<file path="config.mk">
export PLATFORM = asap7
export DESIGN_NAME = keypad_code_entry
export DESIGN_NICKNAME = d
export VERILOG_FILES = /design/src/rtl/keypad_pkg.sv /design/src/rtl/keypad_scanner.sv /design/src/rtl/keypad_code_entry.sv
export SDC_FILE = /design/constraint.sdc
export NUM_CORES = 1
export LEC_CHECK = 0
export ABC_AREA = 1
export BUFFER_PORTS_ARGS = -buffer_cell BUFx2_ASAP7_75t_R
export CORE_MARGIN = 3
export CORE_UTILIZATION = 30
export CORNER = BC
export DETAILED_ROUTE_END_ITERATION = 8
export PLACE_DENSITY_LB_ADDON = 0.05
export SYNTH_ARGS = -nofsm -noshare
export SYNTH_HDL_FRONTEND = slang
export SYNTH_SLANG_ARGS = --single-unit
</file>
<file path="constraint.sdc">
# times in ps, capacitances in fF
create_clock -name clk -period 203 [get_ports clk]
set_input_delay 0 -clock clk [delete_from_list [all_inputs] [get_ports clk]]
set_output_delay 0 -clock clk [all_outputs]
set_load 1 [all_outputs]
</file>
<file path="src/rtl/keypad_pkg.sv">
// Shared types and key constants for the keypad front end.
// No logic of its own: scanner state enum, special key codes, row/col to key mapping.
package keypad_pkg;

    typedef enum logic [1:0] {
        SCAN     = 2'd0,
        DEBOUNCE = 2'd1,
        HELD     = 2'd2
    } scan_state_t;

    localparam logic [3:0] KEY_CLEAR = 4'hE;
    localparam logic [3:0] KEY_ENTER = 4'hF;

    // Both inputs are active-high one-hot; result is {row index, col index}.
    function automatic logic [3:0] rc_to_key(input logic [3:0] row_oh, input logic [3:0] col_oh);
        logic [1:0] r;
        logic [1:0] c;
        r = 2'd0;
        c = 2'd0;
        for (int i = 0; i < 4; i++) begin
            if (row_oh[i]) r = 2'(i);
            if (col_oh[i]) c = 2'(i);
        end
        return {r, c};
    endfunction

endpackage

</file>
<file path="src/rtl/keypad_scanner.sv">
// Row-scans a 4x4 keypad, debounces one key at a time, emits a key_valid pulse per press.
// Latency: 2 sync flops plus DEBOUNCE_SCANS scan ticks; no backpressure, pulses are fire-and-forget.
module keypad_scanner
    import keypad_pkg::*;
#(
    parameter int SCAN_DIV_BITS  = 14,
    parameter int DEBOUNCE_SCANS = 4
) (
    input  logic       clk,
    input  logic       reset,
    input  logic [3:0] kp_col_i,
    output logic [3:0] kp_row_o,
    output logic       key_valid_o,
    output logic [3:0] key_code_o
);

    localparam int             CW   = $clog2(DEBOUNCE_SCANS + 1) + 1;
    localparam logic [CW-1:0]  DS_C = CW'(DEBOUNCE_SCANS);

    logic [3:0]               col_s1_q, col_s2_q;
    logic [SCAN_DIV_BITS-1:0] div_q;
    scan_state_t              state_q, state_d;
    logic [3:0]               row_q, row_d;
    logic [3:0]               pat_q, pat_d;
    logic [CW-1:0]            cnt_q, cnt_d;
    logic                     kv_q, kv_d;
    logic [3:0]               kc_q, kc_d;

    logic          tick;
    logic [3:0]    pat;
    logic [CW-1:0] cnt_inc;

    assign tick    = &div_q;
    assign pat     = ~col_s2_q;
    assign cnt_inc = cnt_q + 1'b1;

    always_ff @(posedge clk) begin
        if (!reset) begin
            col_s1_q <= 4'hF;
            col_s2_q <= 4'hF;
            div_q    <= '0;
            state_q  <= SCAN;
            row_q    <= 4'b1110;
            pat_q    <= 4'h0;
            cnt_q    <= '0;
            kv_q     <= 1'b0;
            kc_q     <= 4'h0;
        end else begin
            col_s1_q <= kp_col_i;
            col_s2_q <= col_s1_q;
            div_q    <= div_q + 1'b1;
            state_q  <= state_d;
            row_q    <= row_d;
            pat_q    <= pat_d;
            cnt_q    <= cnt_d;
            kv_q     <= kv_d;
            kc_q     <= kc_d;
        end
    end

    always_comb begin
        state_d = state_q;
        row_d   = row_q;
        pat_d   = pat_q;
        cnt_d   = cnt_q;
        kv_d    = 1'b0;
        kc_d    = kc_q;
        if (tick) begin
            case (state_q)
                SCAN: begin
                    // Multi-column presses are ambiguous, so only a clean one-hot is taken.
                    if ($onehot(pat)) begin
                        pat_d   = pat;
                        cnt_d   = CW'(1);
                        state_d = DEBOUNCE;
                    end else begin
                        row_d = {row_q[2:0], row_q[3]};
                    end
                end
                DEBOUNCE: begin
                    if (pat == pat_q) begin
                        if (cnt_inc >= DS_C) begin
                            kv_d    = 1'b1;
                            kc_d    = rc_to_key(~row_q, pat_q);
                            cnt_d   = '0;
                            state_d = HELD;
                        end else begin
                            cnt_d = cnt_inc;
                        end
                    end else begin
                        cnt_d   = '0;
                        state_d = SCAN;
                    end
                end
                HELD: begin
                    if (pat == 4'h0) begin
                        if (cnt_inc >= DS_C) begin
                            cnt_d   = '0;
                            state_d = SCAN;
                        end else begin
                            cnt_d = cnt_inc;
                        end
                    end else begin
                        cnt_d = '0;
                    end
                end
                default: begin
                    cnt_d   = '0;
                    state_d = SCAN;
                end
            endcase
        end
    end

    assign kp_row_o    = row_q;
    assign key_valid_o = kv_q;
    assign key_code_o  = kc_q;

endmodule

</file>
<file path="src/rtl/keypad_code_entry.sv">
// Keypad front end: assembles 4-digit codes and drives exactly one of enab/disab/eegg on ENTER.
// Latency: command/code_err one clk after key_valid; no backpressure, keys act as they arrive.
module keypad_code_entry
    import keypad_pkg::*;
#(
    parameter int          SCAN_DIV_BITS  = 14,
    parameter int          DEBOUNCE_SCANS = 4,
    parameter logic [15:0] ON_CODE        = 16'h1234,
    parameter logic [15:0] OFF_CODE       = 16'h4321,
    parameter logic [15:0] EGG_CODE       = 16'hABCD
) (
    input  logic       clk,
    input  logic       reset,
    input  logic [3:0] kp_col,
    output logic [3:0] kp_row,
    output logic       enab,
    output logic       disab,
    output logic       eegg,
    output logic       key_valid,
    output logic [3:0] key_code,
    output logic       code_err
);

    logic [15:0] buf_q, buf_d;
    logic [2:0]  dcnt_q, dcnt_d;
    logic [2:0]  cmd_q, cmd_d;
    logic        err_q, err_d;

    keypad_scanner #(
        .SCAN_DIV_BITS  (SCAN_DIV_BITS),
        .DEBOUNCE_SCANS (DEBOUNCE_SCANS)
    ) u_scanner (
        .clk         (clk),
        .reset       (reset),
        .kp_col_i    (kp_col),
        .kp_row_o    (kp_row),
        .key_valid_o (key_valid),
        .key_code_o  (key_code)
    );

    always_ff @(posedge clk) begin
        if (!reset) begin
            buf_q  <= 16'h0000;
            dcnt_q <= 3'd0;
            cmd_q  <= 3'b000;
            err_q  <= 1'b0;
        end else begin
            buf_q  <= buf_d;
            dcnt_q <= dcnt_d;
            cmd_q  <= cmd_d;
            err_q  <= err_d;
        end
    end

    // cmd bits are {enab, disab, eegg}; compare order sets priority if codes collide.
    always_comb begin
        buf_d  = buf_q;
        dcnt_d = dcnt_q;
        cmd_d  = cmd_q;
        err_d  = 1'b0;
        if (key_valid) begin
            if (key_code == KEY_CLEAR) begin
                buf_d  = 16'h0000;
                dcnt_d = 3'd0;
            end else if (key_code == KEY_ENTER) begin
                buf_d  = 16'h0000;
                dcnt_d = 3'd0;
                if (dcnt_q == 3'd4) begin
                    if (buf_q == ON_CODE)       cmd_d = 3'b100;
                    else if (buf_q == OFF_CODE) cmd_d = 3'b010;
                    else if (buf_q == EGG_CODE) cmd_d = 3'b001;
                    else                        err_d = 1'b1;
                end else begin
                    err_d = 1'b1;
                end
            end else if (dcnt_q != 3'd4) begin
                buf_d  = {buf_q[11:0], key_code};
                dcnt_d = dcnt_q + 3'd1;
            end
        end
    end

    assign enab     = cmd_q[2];
    assign disab    = cmd_q[1];
    assign eegg     = cmd_q[0];
    assign code_err = err_q;

endmodule

</file>
<file path="asap7_excerpts/config.mk">
# Some lines of asap7/config.mk
# The design's config.mk overrides what is set with ?=.
export DONT_USE_CELLS          = *x1p*_ASAP7* *xp*_ASAP7*
export DONT_USE_CELLS          += SDF* ICG*
export MIN_ROUTING_LAYER       ?= M2
export MIN_CLK_ROUTING_LAYER   ?= M4
export MAX_ROUTING_LAYER       ?= M7
</file>
<file path="asap7_excerpts/tech.lef">
# Some lines of asap7/lef/asap7_tech_1x_201209.lef
LAYER M1
  TYPE ROUTING ;
  DIRECTION VERTICAL ;
  PITCH 0.036 ;
  WIDTH 0.018 ;
END M1
LAYER M2
  TYPE ROUTING ;
  DIRECTION HORIZONTAL ;
  WIDTH 0.018 ;
  PITCH 0.045 0.036 ;
END M2
LAYER M3
  TYPE ROUTING ;
  DIRECTION VERTICAL ;
  PITCH 0.036 ;
  WIDTH 0.018 ;
END M3
LAYER M4
  TYPE ROUTING ;
  DIRECTION HORIZONTAL ;
  PITCH 0.048 ;
  WIDTH 0.024 ;
END M4
LAYER M5
  TYPE ROUTING ;
  DIRECTION VERTICAL ;
  PITCH 0.048 ;
  WIDTH 0.024 ;
END M5
LAYER M6
  TYPE ROUTING ;
  DIRECTION HORIZONTAL ;
  PITCH 0.064 ;
  WIDTH 0.032 ;
END M6
LAYER M7
  TYPE ROUTING ;
  DIRECTION VERTICAL ;
  PITCH 0.064 ;
  WIDTH 0.032 ;
  TYPE ROUTING ;
  DIRECTION VERTICAL ;
END M7
# Some lines of asap7/lef/asap7sc7p5t_28_R_1x_220121a.lef
SITE asap7sc7p5t
  CLASS CORE ;
  SIZE 0.054 BY 0.270 ;
END asap7sc7p5t
</file>
<file path="asap7_excerpts/setRC.tcl">
# Some lines of asap7/setRC.tcl
# Resistance in kohm and capacitance in fF, per um of wire. Final timing uses extracted values instead.
set_layer_rc -layer M2 -resistance 4.62311E-02 -capacitance 1.84542E-01
set_layer_rc -layer M3 -resistance 3.63251E-02 -capacitance 1.53955E-01
set_layer_rc -layer M4 -resistance 2.03083E-02 -capacitance 1.89434E-01
set_layer_rc -layer M5 -resistance 1.93005E-02 -capacitance 1.71593E-01
set_layer_rc -layer M6 -resistance 1.18619E-02 -capacitance 1.76146E-01
set_layer_rc -layer M7 -resistance 1.25311E-02 -capacitance 1.47030E-01
set_wire_rc -signal -resistance 3.23151E-02 -capacitance 1.73323E-01
set_wire_rc -clock -resistance 5.13971E-02 -capacitance 1.44549E-01
</file>
<file path="asap7_excerpts/cells.lib">
/* Parts of the Liberty data used for synthesis and timing (excerpt, values as in the source).
   Cells: for some kinds of gate, the type with the most total area after synthesis of run 1. It
   also covers part of the worst setup path after layout of run 1. Delay tables are given for some
   arcs of that path, cut to the rows and columns near its slews and loads. The other tables are
   samples, cut to their first index points. All files have the units and conditions of the first.
   Other cells, attributes and tables are omitted. */
/* asap7/lib/NLDM/asap7sc7p5t_AO_RVT_FF_nldm_211120.lib.gz */
library (asap7sc7p5t_AO_RVT_FF_nldm_211120) {
  delay_model : table_lookup;
  capacitive_load_unit (1,ff);
  leakage_power_unit : "1pW";
  time_unit : "1ps";
  voltage_unit : "1V";
  nom_temperature : 0;
  nom_voltage : 0.77;
  operating_conditions (PVT_0P77V_0C) {
    process : 1;
    temperature : 0;
    voltage : 0.77;
  }
  cell (AOI221x1_ASAP7_75t_R) {
    area : 0.20412;
    leakage_power () {
      value : 61.2019;
    }
    pin (Y) {
      direction : output;
      function : "(!A1 * !B1 * !C) + (!A1 * !B2 * !C) + (!A2 * !B1 * !C) + (!A2 * !B2 * !C)";
    }
    pin (A1) {
      direction : input;
      capacitance : 0.975663;
    }
    pin (A2) {
      direction : input;
      capacitance : 0.929709;
    }
    pin (B1) {
      direction : input;
      capacitance : 0.978058;
    }
    pin (B2) {
      direction : input;
      capacitance : 0.937198;
    }
    pin (C) {
      direction : input;
      capacitance : 0.953341;
    }
  }
}
/* asap7/lib/NLDM/asap7sc7p5t_SIMPLE_RVT_FF_nldm_211120.lib.gz */
library (asap7sc7p5t_SIMPLE_RVT_FF_nldm_250407) {
  lu_table_template (delay_template_7x7) {
    variable_1 : input_net_transition;
    variable_2 : total_output_net_capacitance;
  }
  power_lut_template (power_template_7x7) {
    variable_1 : input_transition_time;
    variable_2 : total_output_net_capacitance;
  }
  cell (AND2x4_ASAP7_75t_R) {
    area : 0.1458;
    pin (Y) {
      direction : output;
      function : "(A * B)";
      timing () {
        related_pin : "B";
        timing_sense : positive_unate;
        timing_type : combinational;
        cell_fall (delay_template_7x7) {
          index_1 ("10, 20, 40");
          index_2 ("5.76, 11.52");
          values ( \
            "17.2763, 21.0805", \
            "20.4022, 24.2237", \
            "25.1844, 29.1194" \
          );
        }
      }
    }
    pin (A) {
      direction : input;
      capacitance : 1.12829;
    }
    pin (B) {
      direction : input;
      capacitance : 1.0873;
    }
  }
  cell (NAND2x1_ASAP7_75t_R) {
    area : 0.08748;
    cell_leakage_power : 73.0228;
    leakage_power () {
      value : 73.0228;
    }
    pin (Y) {
      direction : output;
      function : "(!A) + (!B)";
      internal_power () {
        related_pin : "B";
        rise_power (power_template_7x7) {
          index_1 ("5, 10, 20");
          index_2 ("0.72, 1.44");
          values ( \
            "0.258992, 0.283162", \
            "0.236216, 0.257186", \
            "0.228164, 0.240709" \
          );
        }
      }
    }
    pin (A) {
      direction : input;
      capacitance : 1.07898;
    }
    pin (B) {
      direction : input;
      capacitance : 1.08055;
    }
  }
  cell (NOR2x1_ASAP7_75t_R) {
    area : 0.08748;
    cell_leakage_power : 45.8729;
    leakage_power () {
      value : 45.8729;
    }
    pin (Y) {
      direction : output;
      function : "(!A * !B)";
    }
    pin (A) {
      direction : input;
      capacitance : 1.08944;
    }
    pin (B) {
      direction : input;
      capacitance : 1.10419;
    }
  }
  cell (NOR2x2_ASAP7_75t_R) {
    area : 0.1458;
    pin (Y) {
      direction : output;
      function : "(!A * !B)";
      timing () {
        related_pin : "A";
        timing_sense : negative_unate;
        timing_type : combinational;
        cell_fall (delay_template_7x7) {
          index_1 ("20, 40");
          index_2 ("2.88, 5.76, 11.52");
          values ( \
            "13.02, 16.8879, 23.7455", \
            "16.8085, 21.8272, 29.9906" \
          );
        }
      }
    }
    pin (A) {
      direction : input;
      capacitance : 2.10831;
    }
    pin (B) {
      direction : input;
      capacitance : 2.22658;
    }
  }
  cell (OR2x2_ASAP7_75t_R) {
    area : 0.08748;
    pin (Y) {
      direction : output;
      function : "(A) + (B)";
      timing () {
        related_pin : "B";
        timing_sense : positive_unate;
        timing_type : combinational;
        cell_fall (delay_template_7x7) {
          index_1 ("10, 20, 40");
          index_2 ("1.44, 2.88, 5.76");
          values ( \
            "17.7157, 20.1673, 24.2669", \
            "20.7449, 23.1828, 27.2918", \
            "25.3558, 27.8826, 32.067" \
          );
        }
      }
    }
    pin (A) {
      direction : input;
      capacitance : 0.574119;
    }
    pin (B) {
      direction : input;
      capacitance : 0.572042;
    }
  }
}
/* asap7/lib/NLDM/asap7sc7p5t_SEQ_RVT_FF_nldm_220123.lib */
library (asap7sc7p5t_SEQ_RVT_FF_nldm_220123) {
  lu_table_template (delay_template_7x7) {
    variable_1 : input_net_transition;
    variable_2 : total_output_net_capacitance;
  }
  power_lut_template (passive_power_template_7x1) {
    variable_1 : input_transition_time;
  }
  cell (DFFHQNx1_ASAP7_75t_R) {
    area : 0.2916;
    leakage_power () {
      value : 150.698;
    }
    pin (QN) {
      direction : output;
      function : "IQN";
      timing () {
        related_pin : "CLK";
        timing_sense : non_unate;
        timing_type : rising_edge;
        cell_rise (delay_template_7x7) {
          index_1 ("10, 20, 40");
          index_2 ("2.88, 5.76");
          values ( \
            "44.0722, 53.2093", \
            "46.6707, 55.7888", \
            "50.3807, 59.4977" \
          );
        }
      }
    }
    pin (CLK) {
      direction : input;
      capacitance : 0.52201;
      internal_power () {
        when : "(!D * !QN)";
        fall_power (passive_power_template_7x1) {
          index_1 ("5, 10");
          values ( \
            "0.729938, 0.724046" \
          );
        }
      }
    }
    pin (D) {
      direction : input;
      capacitance : 0.62135;
    }
    ff (IQN,IQNN) {
      clocked_on : "CLK";
      next_state : "!D";
    }
  }
}
</file>
# After elaboration in Yosys (flattened, before gate mapping)
# Cells that the tools add are included.
dict set report word_totals {
  reg_bits 64
  elab_cells 86
}
dict set report classes {
  n_addsub 6
  n_lt_le_gt_ge 1
  eq_ne 15
  muxes 31
  n_bitwise 7
  n_reduce_logical 13
}
# cell n
set op_table {}
lappend op_table {{16-bit 2-to-1 mux} 3}
lappend op_table {{17-bit AND reduction} 2}
lappend op_table {{16-bit AND reduction} 2}
lappend op_table {{2-bit 2-to-1 mux} 9}
lappend op_table {{3-bit 2-to-1 mux} 6}
lappend op_table {{18-bit AND reduction} 1}
lappend op_table {{16-bit by 13-bit == test with 1-bit output, second input constant} 1}
lappend op_table {{16-bit by 15-bit == test with 1-bit output, second input constant} 1}
lappend op_table {{16-bit == test, second input constant} 1}
lappend op_table {{4-bit 2-to-1 mux} 4}
lappend op_table {{15-bit AND reduction} 1}
lappend op_table {{14-bit by 1-bit adder with 14-bit output, second input constant} 1}
lappend op_table {{4-bit one-hot mux with 3 select lines} 1}
lappend op_table {{4-bit == test, second input constant} 2}
lappend op_table {{4-bit NOT} 2}
lappend op_table {{1-bit 2-to-1 mux} 7}
lappend op_table {{2-bit by 1-bit inequality test with 1-bit output, second input constant} 3}
lappend op_table {{3-bit inequality test, second input constant} 2}
lappend op_table {{2-bit one-hot mux with 3 select lines} 1}
lappend op_table {{3-bit nonzero test} 2}
lappend op_table {{1-bit NOT} 5}
lappend op_table {{5-bit AND reduction} 1}
lappend op_table {{1-bit by 1-bit adder with 2-bit output} 2}
lappend op_table {{4-bit by 1-bit adder with 4-bit output, second input constant} 1}
lappend op_table {{other kinds (12)} 12}

# Logic depth before layout (Yosys ltp)
# Gate-level depths: netlist of run 1.
dict set report depth {
  word_depth 6
  ltp_mapped 9
}

# By module
# A second synthesis of run 1 with hierarchy kept.
dict set report hier_totals {
  cells_unflattened 380
  hier_area_um2 49.076
}
# module instances cells_each area_each_um2
set by_module_without_submodules {}
lappend by_module_without_submodules {keypad_scanner 1 227 29.860}
lappend by_module_without_submodules {keypad_code_entry 1 153 19.216}

# Least setup slack after synthesis of run 1
# Ideal clock, no wire load.
dict set report synth_path {
  path_kind {flip-flop to flip-flop}
  from {register u_scanner.col_s2_q[2]}
  to {register u_scanner.state_q[0]}
  setup_time_ps 15.4
  arrival_time_ps 164.8
  required_ps 187.6
  path_slack_ps 22.8
  path_stages_with_launch 9
  synth_period_minus_slack_ps 180.2
  path_cell_list {DFFHQNx1 -> XOR2x2 -> NAND2x1 -> NOR2x1 -> NAND2x1 -> NOR2x1 -> NOR2x1 -> AND2x2 -> NOR2x2}
}
dict set report synth_between {
  elab_chain_len 6
  word_cells_on_any_way 12
}
# element line_no
set synth_rtl {}
lappend synth_rtl {{start: declaration} keypad_scanner.sv:20} ;# logic [3:0] col_s1_q, col_s2_q;
lappend synth_rtl {{start signal: assignment} keypad_scanner.sv:50} ;# col_s2_q <= col_s1_q;
lappend synth_rtl {{4-bit NOT *} keypad_scanner.sv:34} ;# assign pat = ~col_s2_q;
lappend synth_rtl {{1-bit by 1-bit adder with 2-bit output (implied by the code)} keypad_scanner.sv:72} ;# if ($onehot(pat)) begin
lappend synth_rtl {{3-bit adder (implied by the code)} keypad_scanner.sv:72}
lappend synth_rtl {{3-bit by 1-bit == test with 1-bit output} keypad_scanner.sv:72}
lappend synth_rtl {{2-bit by 1-bit inequality test with 1-bit output (no source line)} -}
lappend synth_rtl {{18-bit AND reduction (no source line)} -}
lappend synth_rtl {{end signal: assignment} keypad_scanner.sv:52} ;# state_q <= state_d;
lappend synth_rtl {{end: declaration} keypad_scanner.sv:22} ;# scan_state_t state_q, state_d;
# Mark *: on every way between the ends. The rest lies on a longest branch, timed or not.
# A chain may end at the register's enable or synchronous reset.

# Worst setup path after layout of run 1
dict set report layout_path {
  from {register u_scanner.div_q[0]}
  to {register u_scanner.cnt_q[1]}
}
dict set report layout_between {
  elab_chain_len 1
}
# element line_no
set layout_rtl {}
lappend layout_rtl {{start: declaration} keypad_scanner.sv:21} ;# logic [SCAN_DIV_BITS-1:0] div_q;
lappend layout_rtl {{start signal: assignment} keypad_scanner.sv:51} ;# div_q <= div_q + 1'b1;
lappend layout_rtl {{15-bit AND reduction (no source line)} -}
lappend layout_rtl {{end signal: assignment} keypad_scanner.sv:55} ;# cnt_q <= cnt_d;
lappend layout_rtl {{end: declaration} keypad_scanner.sv:25} ;# logic [CW-1:0] cnt_q, cnt_d;
# No other way between the ends.

# Use of the excerpt's cells after synthesis of run 1
# cell n total_area_um2
set synth_cells_by_type {}
lappend synth_cells_by_type {DFFHQNx1 62 18.079}
lappend synth_cells_by_type {NAND2x1 57 4.986}
lappend synth_cells_by_type {NOR2x1 43 3.762}
lappend synth_cells_by_type {AOI221x1 11 2.245}
lappend synth_cells_by_type {NOR2x2 13 1.895}
lappend synth_cells_by_type {OR2x2 8 0.700}
lappend synth_cells_by_type {AND2x4 1 0.146}
lappend synth_cells_by_type {{types not in the excerpt (22)} 181 16.402}
lappend synth_cells_by_type {{all cells} 376 48.216}

# Slew, load and delay along the final worst setup path of run 1
# Extracted parasitics: loads include the wires, and delays are computed at the effective capacitance, not at the whole load.
dict set report layout_launch {
  path_kind {flip-flop to flip-flop}
  launch_clk_at_ps 46.0
}
# cell pins edges input_wire_delay_ps in_slew_ps load_cap_fF arc_delay_ps t_out_ps
set layout_arcs {}
lappend layout_arcs {DFFHQNx1 {CLK -> QN} {rise -> rise} 0.0 15.0 3.86 48.3 94.3}
lappend layout_arcs {NOR2x2 {A -> Y} {rise -> fall} 0.4 32.3 4.30 17.5 112.1}
lappend layout_arcs {NAND2x2 {A -> Y} {fall -> rise} 0.3 20.5 4.10 16.4 128.9}
lappend layout_arcs {NOR2x2 {B -> Y} {rise -> fall} 0.3 19.7 5.18 14.6 143.8}
lappend layout_arcs {AND2x4 {B -> Y} {fall -> fall} 0.3 22.7 5.84 20.8 164.9}
lappend layout_arcs {NAND2x2 {B -> Y} {fall -> rise} 0.7 11.6 5.04 13.1 178.8}
lappend layout_arcs {NOR2x2 {B -> Y} {rise -> fall} 1.1 25.3 4.87 15.2 195.1}
lappend layout_arcs {OR2x2 {B -> Y} {fall -> fall} 0.4 19.3 1.27 20.2 215.7}
lappend layout_arcs {AOI21x1 {A1 -> Y} {fall -> rise} 0.1 7.8 0.78 7.7 223.5}
dict set report layout_capture {
  arrival_time_ps 223.6
  required_ps 237.5
  path_slack_ps 13.8
}

==> run metrics, run 1 <==
Synth area leaders DFFHQNx1, NAND2x1, NOR2x1; Max H-tree Level 3; Synth top area share 37.50%; total global-route track usage 3.331%; post-route ant nets 0; final hold violation count 0; die width 18.68 um; endpoint class of the critical path register; Skew-Pair Late Insertion Delay 47 ps; largest net degree at the start of global routing 28; Hold Crit Class in -> reg; core area 156.9 sq um; Clock Sinks 62; IO Port Bufs 18; share of cells above drive strength 1 30.30%; Post-Route Setup TNS 0 ps; DIE AREA 348.8 sq um; crit-path max FO 6; async set-reset flop share out of synthesis 0%; Final HPWL DP 697.8 um; wire length per cell 1.710 um; Critical Path RT 237 ps; pwr dens 15,780 nW/um^2; # Post-CTS Setup Buffers 0; R2R depth 8; clock slew at reported path FFs 15 ps; DRC Markers 0; Max-Cap Viols 0; first-pass GRT wire length 1456 um; grt M2 use 6.842%; gp weighted congestion 0.5082; io pins 19; DRT Pass-1 Iters 2; CP Launch Type register; type of the worst setup path reg -> reg; Critical Path End u_scanner.cnt_q[1]; Hold Worst Slack 2.943 ps; fin. max-slew vios 0; syn_nets 382; Final min period 189.2 ps; TritonCTS Buffers 9; Multi-input gate area 26.83 sq um; period utilisation layout 93.18%; hold_sp kp_col[2]; die height 18.68 um; Synth Instances 376; Mapped Avg Cell Area 0.1282 sq um; fin worst setup slack 13.84 ps; synth-to-layout area growth 14.91%; initial detailed-routing violation count 57; Synth Flop Type DFFHQNx1; synth cell count leaders DFFHQNx1, NAND2x1, INVx1; Sequential Area 18.08 sq um; most frequent cell after synthesis DFFHQNx1; RSZ-0062 raised after global routing false; Max Fclk 5287 MHz; Synth Cell Area 48.22 sq um; final net count 430; GRT busiest layer M3; M4 Usage GRT 1.262%; FP Rows 46; M3 GRT Util 6.879%; reg2reg setup slack 14 ps; drt total wl 891 um; Synth area leader DFFHQNx1; Util after Layout 35.30%; # setup viols final 0; dpl ws 13.66 ps; Worst-Margin Slew 90.13 ps; Synth cell types 29; worst r2r src u_scanner.div_q[0]; reg2reg end u_scanner.cnt_q[1]; Max VDD drop 2777 uV; vias 2,947; CTS Buffer Depth 2; CTS tree done; crit path from u_scanner.div_q[0]; clock skew 2.701 ps; initial core utilization 30.72%; vias per cell 5.656; synthesized flop and latch total 62; overflow left after global routing 0; leak pwr 33.25 nW; Root Driver BUFx4; vias in the first global route 2,984; antenna cell count 0; yosys warns 1; outcome complete, no violations; slew margin rel. 71.83%; Critical Path AT 224 ps; sequential share of the synthesized area 37.50%; Fillers 809
## cell usage in the layout (no fill, tap or decap), types with 11 or more instances in the layout
master    synthesis  final
AND3x1           23     23
OAI21x1          15     15
NOR2x1           43     43
NAND2x1          57     57
NOR2x2           13     13
AND2x2           20     20
AO21x1           11     11
DFFHQNx1         62     62
INVx1            51     51
BUFx3             3     11
BUFx2             5     36
AOI221x1         11     11
## registers in the layout (all words and copies together), names as in the netlist
signal                 count
u_scanner.key_valid_o      1
buf_q                     16
u_scanner.kp_row_o         4
u_scanner.div_q           14
u_scanner.col_s2_q         4
u_scanner.pat_q            4
dcnt_q                     3
cmd_q                      3
u_scanner.col_s1_q         4
u_scanner.key_code_o       4
u_scanner.cnt_q            2
u_scanner.state_q          2
code_err                   1
## worst min path at each step
| stage | endpoint | depth (start not counted) |
|---|---|---|
| finish | u_scanner.col_s1_q[2] | 5 |
| global route | u_scanner.col_s1_q[2] | 5 |
| CTS | u_scanner.col_s1_q[0] | 5 |
| detailed placement | u_scanner.col_s1_q[3] | 2 |
| global placement | u_scanner.col_s1_q[1] | 2 |
| floorplan | u_scanner.col_s1_q[0] | 1 |
## timing repair
action / in CTS / in global routing
hold buffers: 16 / 1
setup endpoints to repair: 0 / 0
hold endpoints to repair: 11 / 1
gates resized for setup: 0 / 0
## kinds of logic (layout without fill, tap and decap cells)
group | Yosys count | count (layout) | synth area share, %
compound gates | 57 | 57 | 15.21
simple gates | 185 | 185 | 38.43
xor+xnor | 6 | 6 | 1.996
flops | 62 | 62 | 37.50
buf+inv | 66 | 119 | 6.864
## layout make-up
class                   count  share of cell area [%]
flip-flops and latches     62                   32.63
inverters                  57                   4.658
clock inverters             2                  0.2632
multi-input cells         248                   48.42
repair buffers             46                   6.342
clock buffers              14                   2.842
well taps                  92                   4.842
## stage by stage
step | cells | instance area (sq um) | total power, mW
finish | 521 | 55.40 | 0.8742
global route | 521 | 55.40 | 0.9019
CTS | 520 | 55.33 | 0.8854
detailed placement | 488 | 52.44 | 0.5249
global placement | 488 | 52.44 | 0.5248
floorplan | 376 | 48.22 | 0.5194
## per-layer routing
layer | wire, um | up-vias | share of wire (%)
M5 | 21 | 0 | 2.4
M2 | 377 | 1590 | 42
M6 | 0 | 0 | 0
M1 | - | 1289 | -
M3 | 456 | 44 | 51
M4 | 35 | 24 | 3.9
M7 | 0 | - | 0
## critical path: stages, from the launching register on
cell	delay (ps)
DFFHQNx1	48
NOR2x2	17
NAND2x2	16
NOR2x2	15
AND2x4	21
NAND2x2	13
NOR2x2	15
OR2x2	20
AOI21x1	8
## power breakdown
group          switching, mW  leakage [nW]  internal [mW]  total [mW]
combinational         0.0268          22.1         0.0195      0.0463
clock                  0.175          1.32          0.185       0.360
sequential           0.00526          9.86          0.463       0.468
total                  0.207          33.3          0.667       0.874
No activity file was read; power rests on OpenSTA's default activity.
==> run 2, diff against run 1 <==
--- a/config.mk
+++ b/config.mk
@@ -8,7 +8,7 @@
 export ABC_AREA = 1
 export BUFFER_PORTS_ARGS = -buffer_cell BUFx2_ASAP7_75t_R
 export CORE_MARGIN = 3
-export CORE_UTILIZATION = 30
+export CORE_UTILIZATION = 41
 export CORNER = BC
 export DETAILED_ROUTE_END_ITERATION = 8
 export PLACE_DENSITY_LB_ADDON = 0.05
==> run 2 against run 1 <==
  * Count of clock-buffer cells in the layout up 1
  * Flip-flop and latch count unchanged
  * Via count down 2.2%
  * Sequential power about the same
  * Register-to-register slack about the same
  * First-iteration DRC count down 30%
  * Final area down 1.4%
  * Final cell count down 3.5%
  * Setup slack better by 0.79 ps
  * Highest routed layer unchanged
  * Power down 2.2%
  * Utilization up 13 points
  * Global-route usage up 0.32 points
==> run metrics, run 2 (synthesis results as in run 1) <==
hold depth 5 (unchanged); Post-CTS Resized 0 (unchanged); outcome complete, no violations; DRT Pass-1 Iters 2 (unchanged); Critical Path AT 221 ps (-2 ps); Max H-tree Level 3 (unchanged); reg2reg setup slack 15 ps (about the same); crit-path max FO 6 (unchanged); slew margin rel. 74.71% (+2.9 points); top flop regs buf_q x16, u_scanner.div_q x14; hold_sp kp_col[2]; drt total wl 790 um (-11%); placed inst area 51.86 sq um (-1.1%); core area 113.7 sq um (-28%); antenna cell count 0 (unchanged); Crit path largest cell delay 48 ps (about the same); CP delay by family, top simple AND/OR/NAND/NOR gates; RSZ-0062 raised after global routing false; leak pwr 32.95 nW (-0.90%); TritonCTS Buffers 9 (unchanged); Crit path buffers/inverters 0 (unchanged); largest net degree at the start of global routing 28 (unchanged); Worst-Margin Slew 80.94 ps (-9.190 ps); initial detailed-routing violation count 40 (-30%); Max-Cap Viols 0 (unchanged); vias in the first global route 2,847 (-4.6%); Post-Route Setup TNS 0 ps (unchanged); # Post-CTS Setup Buffers 0 (unchanged); Skew-Pair Late Insertion Delay 46 ps (about the same); post-route ant nets 0 (unchanged); period utilisation layout 92.79% (-0.39 points); Min-Delay Endpoint u_scanner.col_s1_q[2]; total global-route track usage 3.647% (+0.32 points); Root Driver BUFx4; fin. max-slew vios 0 (unchanged); IO Port Bufs 18 (unchanged); Fillers 605 (-25%); synth-to-layout area growth 13.31%; FP Rows 39 (-15%); io pins 19 (unchanged); Max VDD drop 6440 uV (+130%); Crit path top cell by count NOR2x2; Hold-fix buffers, CTS 16 (unchanged); wire length per cell 1.571 um (-8.2%); DIE AREA 283.7 sq um (-19%); number of flip-flops in the largest register 16 (unchanged); clock skew 2.622 ps (-0.07905 ps); die width 16.84 um (-9.8%); CP Launch Type register; wire length on M2 318 um (-16%); Final HPWL DP 624.1 um (-11%); most common cell after layout, fill and taps aside DFFHQNx1; gp weighted congestion 0.4954 (-2.5%); first-pass GRT wire length 1332 um (-8.5%); slowest cell on the critical path DFFHQNx1; vias per cell 5.730 (+1.3%); overflow left after global routing 0 (unchanged); CTS tree done; # setup viols final 0 (unchanged); Final min period 188.4 ps (-0.7856 ps); pwr dens 15,650 nW/um^2 (-0.83%); Critical Path RT 236 ps (about the same); die height 16.84 um (-9.8%); reg2reg end u_scanner.cnt_q[1]; Clock Sinks 62 (unchanged); Hold Worst Slack 3.204 ps (+0.2605 ps); CTS Buffer Depth 2 (unchanged); crit-path cells NOR2x2, NAND2x2, NOR2x2, AND2x4, NAND2x2, NOR2x2, OR2x2, AOI21x1; Max Fclk 5309 MHz (+0.42%); WL M3 393 um (-14%); worst r2r src u_scanner.div_q[0]; endpoint class of the critical path register; vias 2,882 (-2.2%); type of the worst setup path reg -> reg; final hold violation count 0 (unchanged); DRC Markers 0 (unchanged); critical path depth 8 (unchanged); clock slew at reported path FFs 15 ps (about the same); Hold Crit Class in -> reg; M4 Wirelength 54 um (+54%); most frequent cells in the layout DFFHQNx1, NAND2x1, INVx1; final net count 427 (-0.70%); Most flops, register buf_q; R2R depth 8 (unchanged); share of cells above drive strength 1 29.65% (-0.66 points); final instance area 54.63 sq um (-1.4%); initial core utilization 42.40% (+12 points)
run 2: stage by stage:
| stage | instances | setup slack [ps] | power, mW | util (%) |
|---|---|---|---|---|
| after global routing | 503 | 5.785 | 0.8763 | 48.04 |
| after global placement | 472 | 16.86 | 0.5237 | 45.60 |
| after detailed placement | 472 | 15.06 | 0.5237 | 45.60 |
| after CTS | 503 | 13.46 | 0.8606 | 48.04 |
| final | 503 | 14.63 | 0.8549 | 48.04 |
| after floorplan | 376 | 22.78 | 0.5194 | - |
run 2: cell type report:
type	instances	area (sq um)	area share, %
Inverter	57	2.581	4.724
Multi-Input combinational cell	248	26.83	49.11
Sequential cell	62	18.08	33.09
Timing Repair Buffer	43	3.266	5.978
Tap cell	78	2.274	4.163
Clock buffer	15	1.604	2.936
run 2: power by group:
group          total [mW]  switching [mW]  leakage (nW)  internal [mW]
Sequential          0.469         0.00539          9.86          0.463
Combinational      0.0453          0.0264          21.9         0.0188
Clock               0.341           0.160          1.22          0.181
Total               0.855           0.192          33.0          0.663
run 2: worst max path at each step:
stage	slack, ps	from	end
after CTS	13	u_scanner.div_q[0]	u_scanner.cnt_q[1]
final	15	u_scanner.div_q[0]	u_scanner.cnt_q[1]
after floorplan	23	u_scanner.col_s2_q[2]	u_scanner.state_q[0]
after global placement	17	u_scanner.col_s2_q[2]	u_scanner.state_q[0]
after detailed placement	15	u_scanner.col_s2_q[2]	u_scanner.state_q[1]
after global routing	6	u_scanner.div_q[0]	u_scanner.cnt_q[1]
run 2: worst reg2reg max path, stage by stage (launching register included):
cell	delay [ps]
DFFHQNx1	48
NOR2x2	18
NAND2x2	17
NOR2x2	15
AND2x4	21
NAND2x2	13
NOR2x2	15
OR2x2	21
AOI21x1	8
run 2: routing by layer:
| layer | GRT usage, % | part of all wire (%) |
|---|---|---|
| M7 | 0 | 0 |
| M6 | 0 | 0 |
| M5 | 1.340 | 2.9 |
| M4 | 1.828 | 6.8 |
| M3 | 7.275 | 50 |
| M2 | 7.287 | 40 |
==> run 3, diff against run 2 <==
--- a/config.mk
+++ b/config.mk
@@ -7,10 +7,11 @@
 export LEC_CHECK = 0
 export ABC_AREA = 1
 export BUFFER_PORTS_ARGS = -buffer_cell BUFx2_ASAP7_75t_R
-export CORE_MARGIN = 3
+export CORE_MARGIN = 1
 export CORE_UTILIZATION = 41
 export CORNER = BC
 export DETAILED_ROUTE_END_ITERATION = 8
+export GPL_ROUTABILITY_DRIVEN = 1
 export PLACE_DENSITY_LB_ADDON = 0.05
 export SYNTH_ARGS = -nofsm -noshare
 export SYNTH_HDL_FRONTEND = slang
==> run 3 against run 2 <==
  * Final area decreased by 0.32%
  * Worst hold slack improved by 1.3 ps
  * Clock power about the same
  * Sequential share of layout area increased by 0.11 points
  * Utilization decreased by 0.15 points
  * Non-clock buffer count decreased by 2
  * Maximum frequency increased by 2.3%
  * Final cell count decreased by 0.60%
  * Register-to-register slack improved by 4 ps
  * Routed wire length increased by 0.13%
==> run metrics, run 3 (synthesis results as in run 1) <==
outcome complete, no violations; Critical Path RT 241 ps (+5 ps); crit-path max FO 6 (unchanged); drt total wl 791 um (+0.13%); Post-Layout Cell Count 500 (-0.60%); endpoint class of the critical path register; Hold Crit Class in -> reg; most common cell after layout, fill and taps aside DFFHQNx1; io pins 19 (unchanged); synth-to-layout area growth 12.94%; FP Rows 39 (unchanged); Root Driver BUFx4; overflow left after global routing 0 (unchanged); crit-path cells NOR2x2, NAND2x2, NOR2x2, AND2x4, NAND3x1, NOR2x1, AND2x2, NOR2x2; Crit path top cell by count NOR2x2; Internal 662.0 uW (-0.13%); Max-Cap Viols 0 (unchanged); # Post-CTS Setup Buffers 0 (unchanged); slew margin rel. 66.86% (-7.8 points); final hold violation count 0 (unchanged); DRT Pass-1 Iters 2 (unchanged); type of the worst setup path reg -> reg; Max Fclk 5433 MHz (+2.3%); Final HPWL DP 586 um (-6.1%); CTS tree done; CP Launch Type register; # setup viols final 0 (unchanged); most frequent cells in the layout DFFHQNx1, NAND2x1, INVx1; Sequential Area 18.08 sq um (unchanged); clock slew at reported path FFs 15 ps (about the same); leak pwr 32.77 nW (-0.54%); vias per cell 5.902 (+3.0%); Critical Path AT 222 ps (about the same); DIE AREA 165.0 sq um (-42%); Max VDD drop 6328 uV (-1.7%); switch share 22.66% (+0.21 points); DRC Markers 0 (unchanged); clock skew 2.218 ps (-0.4038 ps); Max H-tree Level 3 (unchanged); RSZ-0062 raised after global routing false; clock power share 39.9% (about the same); slowest cell on the critical path DFFHQNx1; die height 12.84 um (-24%); number of flip-flops in the largest register 16 (unchanged); core area 113.7 sq um (unchanged); wire length per cell 1.582 um (+0.73%); Worst-Margin Slew 106.1 ps (+25.12 ps); fin worst setup slack 18.94 ps (+4.305 ps); final net count 425 (-0.47%); pwr dens 15,720 nW/um^2 (+0.45%); Final min period 184.1 ps (-4.305 ps); vias 2,951 (+2.4%); initial detailed-routing violation count 32 (-20%); Fillers 622 (+2.8%); CTS Buffer Depth 2 (unchanged); wire length on M2 311 um (-2.2%); Crit path largest cell delay 48 ps (about the same); IO Port Bufs 18 (unchanged); Multi-input gate area 26.83 sq um (unchanged); Post-CTS Resized 0 (unchanged); Skew-Pair Late Insertion Delay 46 ps (about the same); Most flops, register buf_q; largest net degree at the start of global routing 34 (+21%); period utilisation layout 90.67% (-2.1 points); Seq pwr share 54.8% (about the same); switching power 194.0 uW (+1.1%); die width 12.84 um (-24%); vias in the first global route 2,913 (+2.3%); total global-route track usage 6.322% (+2.7 points); # placed instances 472 (unchanged); initial core utilization 42.40% (unchanged); Comb power frac 5.3% (about the same); top flop regs buf_q x16, u_scanner.div_q x14; fin. max-slew vios 0 (unchanged); gp weighted congestion 0.5021 (+1.4%); post-route ant nets 0 (unchanged); WL M3 416 um (+5.9%); Hold-fix buffers, CTS 14 (-2); dpl ws 15.54 ps (+0.4768 ps); TritonCTS Buffers 9 (unchanged); M4 Wirelength 44 um (-19%); Clock Sinks 62 (unchanged); antenna cell count 0 (unchanged); first-pass GRT wire length 1317 um (-1.1%); Post-Route Setup TNS 0 ps (unchanged); share of cells above drive strength 1 29.15% (-0.50 points)
==> run 3: routing by layer <==
| metal | global-route usage [%] | up-vias | part of all wire [%] |
|---|---|---|---|
| M6 | 0 | 0 | 0 |
| M1 | - | 1277 | - |
| M5 | 1.796 | 0 | 2.1 |
| M7 | 0 | - | 0 |
| M3 | 13.46 | 65 | 53 |
| M4 | 3.021 | 19 | 5.6 |
| M2 | 12.47 | 1590 | 39 |
==> run 3: layout make-up <==
type                    instances  area share (%)
multi-input cells             248           49.26
repair buffers                 41           5.730
flip-flops and latches         62           33.20
clock buffers                  14           2.892
inverters                      57           4.739
well taps                      78           4.177
==> run 3: through the flow <==
| step | hold WS (ps) | total power [mW] | utilization [%] | area, sq um |
|---|---|---|---|---|
| finish | 4.510 | 0.8560 | 47.88 | 54.46 |
| global route | 2.187 | 0.8785 | 47.88 | 54.46 |
| CTS | 2.069 | 0.8630 | 47.88 | 54.46 |
| detailed placement | 16.91 | 0.5241 | 45.60 | 51.86 |
| global placement | 16.68 | 0.5240 | 45.60 | 51.86 |
| floorplan | 5.240 | 0.5194 | - | 48.22 |
==> run 3: final timing paths <==
kind / endpoint / cells after the start / startpoint / slack, ps
worst max register to register: u_scanner.state_q[0] / 8 / u_scanner.div_q[0] / 19
worst min-delay path: u_scanner.col_s1_q[0] / 5 / kp_col[0] / 5
worst max-delay path: u_scanner.state_q[0] / 8 / u_scanner.div_q[0] / 19
worst min register to register: u_scanner.col_s2_q[3] / 1 / u_scanner.col_s1_q[3] / 29
==> run 3: power groups by stage <==
stage | clock network, mW | registers [mW] | logic [mW]
3_5_place_dp | 0 | 0.485 | 0.0395
2_1_floorplan | 0 | 0.484 | 0.0351
6_report | 0.342 | 0.469 | 0.0453
4_1_cts | 0.349 | 0.469 | 0.0454
5_1_grt | 0.362 | 0.469 | 0.0480
3_3_place_gp | 0 | 0.485 | 0.0393
==> run 3: worst max-delay path: cells and delay by family, from the launching register on <==
family	cells	cell delay, ps
AND/OR/NAND/NOR	8	126
flip-flops	1	48
